--- config.mk ---
export PLATFORM = ihp-sg13g2
export DESIGN_NAME = alu_status_unit
export DESIGN_NICKNAME = d
export VERILOG_FILES = /design/src/rtl/alu_status_unit.sv
export SDC_FILE = /design/constraint.sdc
export NUM_CORES = 1
export LEC_CHECK = 0
export BUFFER_PORTS_ARGS = -buffer_cell sg13g2_buf_1
export CELL_PAD_IN_SITES_DETAIL_PLACEMENT = 2
export CELL_PAD_IN_SITES_GLOBAL_PLACEMENT = 2
export CORE_UTILIZATION = 38
export DETAILED_ROUTE_END_ITERATION = 7
export GPL_TIMING_DRIVEN = 0
export PLACE_DENSITY = 0.84
export SYNTH_ARGS = -nofsm -noshare
export SYNTH_HDL_FRONTEND = slang
export SYNTH_SLANG_ARGS = --single-unit
--- constraint.sdc ---
create_clock -name ph2 -period 4.91 [get_ports ph2]
set_clock_uncertainty 0.15 [all_clocks]
set_input_delay 0.982 -clock ph2 [delete_from_list [all_inputs] [get_ports ph2]]
set_output_delay 0.982 -clock ph2 [all_outputs]
set_load 0.05 [all_outputs]
--- src/rtl/alu_status_unit.sv ---
`default_nettype none
// alu_status_unit -- hmc-6502 ALU slice: 8-bit ALU, TH/TL temporaries, status register P, registered result/flags.
// Revision 1.0
module alu_status_unit (
  input  logic       ph2,
  input  logic       reset,
  input  logic [7:0] a_ext,
  input  logic [7:0] b_ext,
  input  logic       th_in_en,
  input  logic       tl_in_en,
  input  logic       th_out_en,
  input  logic       tl_out_en,
  input  logic [7:0] p_in_en,
  input  logic       p_out_en,
  input  logic       p_sel,
  input  logic [3:0] alu_op,
  input  logic       c_temp_en,
  input  logic       carry_sel,
  output logic [7:0] a_bus,
  output logic [7:0] b_bus,
  output logic [7:0] r,
  output logic [7:0] flags,
  output logic [7:0] p,
  output logic [7:0] th,
  output logic [7:0] tl,
  output logic       c_in
);

  localparam logic [3:0] OP_ADC  = 4'd0;
  localparam logic [3:0] OP_SBC  = 4'd1;
  localparam logic [3:0] OP_AND  = 4'd2;
  localparam logic [3:0] OP_ORA  = 4'd3;
  localparam logic [3:0] OP_EOR  = 4'd4;
  localparam logic [3:0] OP_ASL  = 4'd5;
  localparam logic [3:0] OP_LSR  = 4'd6;
  localparam logic [3:0] OP_ROL  = 4'd7;
  localparam logic [3:0] OP_ROR  = 4'd8;
  localparam logic [3:0] OP_INC  = 4'd9;
  localparam logic [3:0] OP_DEC  = 4'd10;
  localparam logic [3:0] OP_PASB = 4'd12;
  localparam logic [3:0] OP_BIT  = 4'd13;

  logic [7:0] result_q, result_d;
  logic [7:0] flags_q, flags_d;
  logic [7:0] th_q, tl_q, p_q;
  logic       c_temp_q;

  assign a_bus = a_ext | (th_out_en ? th_q : 8'h00) | (tl_out_en ? tl_q : 8'h00);
  assign b_bus = b_ext | (p_out_en ? p_q : 8'h00);
  assign c_in  = carry_sel ? c_temp_q : p_q[0];

  // Binary adder, nibble-split so the low-nibble carry is available for BCD.
  logic       is_sbc;
  logic [7:0] b_op;
  logic [4:0] sum_lo, sum_hi;
  logic [7:0] bin_res;
  logic       bin_c, bin_v;

  assign is_sbc  = (alu_op == OP_SBC);
  assign b_op    = is_sbc ? ~b_bus : b_bus;
  assign sum_lo  = {1'b0, a_bus[3:0]} + {1'b0, b_op[3:0]} + {4'b0000, c_in};
  assign sum_hi  = {1'b0, a_bus[7:4]} + {1'b0, b_op[7:4]} + {4'b0000, sum_lo[4]};
  assign bin_res = {sum_hi[3:0], sum_lo[3:0]};
  assign bin_c   = sum_hi[4];
  assign bin_v   = (a_bus[7] == b_op[7]) && (bin_res[7] != a_bus[7]);

  logic       dadj_lo, dadj_hi;
  logic [3:0] dadd_lo, dadd_hi;
  logic [4:0] dsum_hi;
  logic [7:0] dadd_res, dsub_res;

  assign dadj_lo  = (sum_lo > 5'd9);
  assign dadd_lo  = sum_lo[3:0] + (dadj_lo ? 4'd6 : 4'd0);
  assign dsum_hi  = {1'b0, a_bus[7:4]} + {1'b0, b_bus[7:4]} + {4'b0000, dadj_lo};
  assign dadj_hi  = (dsum_hi > 5'd9);
  assign dadd_hi  = dsum_hi[3:0] + (dadj_hi ? 4'd6 : 4'd0);
  assign dadd_res = {dadd_hi, dadd_lo};
  // A nibble borrowed when its carry-out is clear; correction wraps as one 8-bit subtract.
  assign dsub_res = bin_res - {(bin_c ? 4'h0 : 4'h6), (sum_lo[4] ? 4'h0 : 4'h6)};

  logic       res_c, res_v, res_n;

  always_comb begin
    result_d = a_bus;
    res_c    = c_in;
    res_v    = 1'b0;
    case (alu_op)
      OP_ADC: begin
        result_d = p_q[3] ? dadd_res : bin_res;
        res_c    = p_q[3] ? dadj_hi : bin_c;
        res_v    = bin_v;
      end
      OP_SBC: begin
        result_d = p_q[3] ? dsub_res : bin_res;
        res_c    = bin_c;
        res_v    = bin_v;
      end
      OP_AND:  result_d = a_bus & b_bus;
      OP_ORA:  result_d = a_bus | b_bus;
      OP_EOR:  result_d = a_bus ^ b_bus;
      OP_ASL: begin
        result_d = {a_bus[6:0], 1'b0};
        res_c    = a_bus[7];
      end
      OP_LSR: begin
        result_d = {1'b0, a_bus[7:1]};
        res_c    = a_bus[0];
      end
      OP_ROL: begin
        result_d = {a_bus[6:0], c_in};
        res_c    = a_bus[7];
      end
      OP_ROR: begin
        result_d = {c_in, a_bus[7:1]};
        res_c    = a_bus[0];
      end
      OP_INC:  result_d = a_bus + 8'd1;
      OP_DEC:  result_d = a_bus - 8'd1;
      OP_PASB: result_d = b_bus;
      OP_BIT: begin
        result_d = a_bus & b_bus;
        res_v    = b_bus[6];
      end
      default: result_d = a_bus;
    endcase
    res_n   = (alu_op == OP_BIT) ? b_bus[7] : result_d[7];
    flags_d = {res_n, res_v, 4'b0000, (result_d == 8'h00), res_c};
  end

  always_ff @(posedge ph2 or negedge reset) begin
    if (!reset) begin
      result_q <= 8'h00;
      flags_q  <= 8'h00;
      th_q     <= 8'h00;
      tl_q     <= 8'h00;
      p_q      <= 8'h00;
      c_temp_q <= 1'b0;
    end else begin
      result_q <= result_d;
      flags_q  <= flags_d;
      if (th_in_en) th_q <= result_q;
      if (tl_in_en) tl_q <= result_q;
      p_q <= (p_q & ~p_in_en) | (p_in_en & (p_sel ? result_q : flags_q));
      if (c_temp_en) c_temp_q <= flags_q[0];
    end
  end

  assign r     = result_q;
  assign flags = flags_q;
  assign p     = p_q;
  assign th    = th_q;
  assign tl    = tl_q;

endmodule
`default_nettype wire

==> summary.md <==
| Metric | Value |
|---|---|
| Total die area | `35100 um2` |
| Mapped Avg Cell Area | `12.0 um2` |
| Fin crit share | `89.1%` |
| Combined buffer and inverter count along the critical path | `8` |
| Floorplan row count | `39` |
| Sequential element share of the synthesized area | `20.6%` |
| DRC violation total after the first TritonRoute iteration | `572` |
| Area Growth Syn to Fin | `14.7%` |
| Maximum single-stage delay on the critical path | `290 ps` |
| Run status | `finished clean` |
| Final wirelength | `33.8 mm` |
| Die height | `187 um` |
| Capture point of the worst path | `flags[7]` |
| Count of synthesis-stage warnings from yosys | `1` |
| Count of antenna-violating nets left after detailed routing | `0` |
| Final setup violating endpoints | `0` |
| Category of the worst setup path capture point | `flop` |
| Launching element type of the critical path | `input port` |
| Hold Violations, Final | `0` |
| Clock-pin transition on the worst setup and hold timing paths | `30 ps` |
| Antenna violations before repair | `0` |
| Max-fanout violation count | `0` |
| GRT overflow | `0` |
| Worst path slowest cell | `nor4_1` |
| Most frequent cell on the critical path | `buf_1` |
| Max-slew violation count | `0` |
| Worst hold path class | `reg2reg` |
| Largest delay contributor family on the critical path | `simple AND/OR/NAND/NOR gates` |
| Largest net degree at the start of global routing | `9` |
| WP data arrival | `4280 ps` |
| Number of diodes | `0` |
| Fraction of final layout cells sized beyond drive strength 1 | `6.94%` |
| Crit path cell chain | `buf_4 -> buf_1 -> a221oi_1 -> buf_2 -> buf_1 -> inv_2 -> buf_4 -> buf_1 -> and3_2 -> nor4_1 -> nor3_1 -> o21ai_1 -> a221oi_1 -> buf_1 -> nor2_1 -> a221oi_1 -> nor4_1 -> nand3b_1 -> nand4_1 -> mux2_1` |
| Depth of the critical timing path with buffers and inverters included | `20` |
| Maximum frequency from static timing analysis | `228 MHz` |
| Setup repair after global routing missed its margin | `no` |
| Combined global-route utilization of all metal layers | `12.7%` |
| Clk buf depth | `2` |
| Post-synthesis cell count | `734` |
| Initial core utilization | `39.4%` |
| Routability congestion estimate from global placement | `0.530` |
| Standard cell core area | `22400 um2` |
| Number of port buffers | `83` |
| H-tree levels | `3` |
| Number of distinct library cells after synthesis | `41` |
| Cell depth of the worst flop-to-flop path | `18` |
| Max-cap check violation count | `0` |
| Number of buffers created by CTS | `9` |
| Worst EP required | `4810 ps` |
| Avg Vias per Cell | `7.08` |
| Most instantiated flip-flop cell in the synthesis netlist | `dfrbpq_1` |
| Leakage power | `779 nW` |
| Critical Path Source | `tl_out_en` |
| Critical register-to-register path endpoint | `flags[7]` |
| Clock tree from TritonCTS | `built` |
| Cell chosen for the clock root | `buf_8` |
| Count of buffers added by post-CTS timing repair for setup | `0` |
| Fillcell total | `1624` |
| Headroom to the max-slew limit | `79.6%` |
| Clock sinks | `37` |
| Class of the most critical setup path | `in2reg` |
| Top-level port count | `95` |
| FF-to-FF Start | `tl[0]` |
| Minimum period implied by the final worst setup slack | `4380 ps` |
| Setup slack of the most critical reg-to-reg path | `1390 ps` |
| Actual slew at the worst max-slew pin | `510 ps` |
| Setup TNS after final layout | `0 ps` |
| Number of global-route vias before repair | `6473` |
| Flip-flop and latch count after synthesis | `37` |
| Post-DP HPWL | `27.9 mm` |
| Total power divided by cell area | `159 nW/um2` |
| Cell area after synthesis | `8810 um2` |
| Number of tapcells | `0` |
| Cells resized by post-CTS repair | `0` |
| Min Hold Slack | `175 ps` |
| DRC violation count after routing | `0` |
| Maximum fanout along the worst path | `8` |
| Clock insertion delay at the later pin of the skew report | `170 ps` |
| Via count | `6320` |
| Routed length per instance | `37.8 um` |
| Cts-stage hold buffer count | `0` |
| Global-route wire length before repair | `51.1 mm` |
| Maximum VDD drop | `2520 uV` |
| Width of the die | `187 um` |
| Number of nets at the end of the flow | `930` |
| Number of detailed-routing iterations run before antenna repair | `4` |
## through the flow
stage	utilization [%]	std cells	worst slack [ps]	cell area (um2)	total power [W]
5_1_grt	45.2	893	327	10100	0.00169
2_1_floorplan	-	737	1460	8830	0.00111
6_report	45.2	893	533	10100	0.00161
3_5_place_dp	44.2	881	455	9880	0.00137
3_3_place_gp	42.2	820	1010	9430	0.00131
4_1_cts	45.2	893	621	10100	0.00161
## flip-flops by register name, summed over array words and instances (netlist names)
name      cells
tl            8
th            8
r             8
flags         4
c_temp_q      1
p             8
## placed cells by master (no fill, tap or decap), drive strengths merged, types with 7 or more instances in the layout
master | synthesis | routed
buf | 77 | 230
a22oi | 32 | 32
a221oi | 23 | 23
nand3b | 7 | 7
dfrbpq | 37 | 37
nor2 | 68 | 68
nor2b | 14 | 14
a21o | 10 | 10
inv | 27 | 30
a21oi | 58 | 58
nor3 | 40 | 40
nand2 | 64 | 64
nor4 | 12 | 12
and2 | 9 | 9
mux2 | 22 | 22
nand2b | 8 | 8
xnor2 | 35 | 35
nand4 | 28 | 28
nand3 | 58 | 58
and3 | 9 | 9
o21ai | 74 | 74
## cell usage after synthesis, types with 5 or more instances
library cell / count / area, um2
o21ai_1: 74 / 671
nor2_1: 66 / 479
nand2_1: 62 / 450
nand3_1: 58 / 526
a21oi_1: 54 / 490
buf_1: 46 / 334
nor3_1: 38 / 345
dfrbpq_1: 37 / 1810
xnor2_1: 35 / 508
a22oi_1: 32 / 347
nand4_1: 28 / 305
a221oi_1: 23 / 334
inv_1: 23 / 125
mux2_1: 22 / 399
buf_2: 13 / 118
buf_4: 12 / 174
nor2b_1: 12 / 109
a21o_1: 9 / 114
and2_1: 9 / 81.6
nor4_1: 9 / 98.0
nand2b_1: 8 / 72.6
and3_1: 7 / 88.9
nand3b_1: 7 / 88.9
or3_1: 6 / 76.2
buf_8: 5 / 118
or2_1: 5 / 45.4
## cell families (layout without fill, tap and decap cells)
| family | count (synthesis) | after routing | share of synthesized area [%] |
|---|---|---|---|
| buf+inv | 104 | 260 | 10.8 |
| simple gates | 336 | 336 | 34.9 |
| mux | 22 | 22 | 4.53 |
| xor+xnor | 37 | 37 | 6.10 |
| other cells | 1 | 4 | 0.0824 |
| compound gates | 197 | 197 | 23.0 |
| flops | 37 | 37 | 20.6 |
## worst register-to-register path, delay by kind of cell (launching register included)
kind	cells	stage delay, ps
simple gates	7	1360
buf+inv	6	860
compound gates	4	680
flops	1	210
mux	1	120
## cell type report
type | count | area (um2) | share of cell area (%)
clock buffers | 9 | 212 | 2.10
plain buffers | 77 | 789 | 7.81
tie cells | 4 | 29.0 | 0.287
multi-input cells | 592 | 6040 | 59.8
inverters | 27 | 161 | 1.60
clock inverters | 3 | 16.3 | 0.162
repair buffers | 144 | 1050 | 10.3
flip-flops and latches | 37 | 1810 | 17.9
## power by group
| group | internal [W] | switching, W | total [W] |
|---|---|---|---|
| registers | 0.000497 | 0.0000434 | 0.000540 |
| logic | 0.000270 | 0.000579 | 0.000849 |
| clock network | 0.000136 | 0.0000851 | 0.000222 |
## how the worst min path moves through the flow
| stage | startpoint | end | slack, ps | depth (start not counted) |
|---|---|---|---|---|
| global route | th[4] | th[4] | 190 | 1 |
| CTS | r[2] | p[2] | 180 | 2 |
| global placement | p[4] | p[4] | 150 | 2 |
| floorplan | c_temp_q | c_temp_q | 150 | 1 |
| detailed placement | p[5] | p[5] | 170 | 2 |
| finish | r[2] | p[2] | 180 | 2 |
## routing by layer
metal / part of all wire (%) / wire length, um / GRT usage (%) / up-vias
Metal3: 42 / 14100 / 18.6 / 200
Metal1: - / - / - / 2991
Metal2: 53 / 18100 / 33.6 / 3126
Metal5: 0.10 / 35 / 0 / -
Metal4: 4.7 / 1600 / 0.542 / 3
Note: power is estimated with default switching activity, not from simulation.
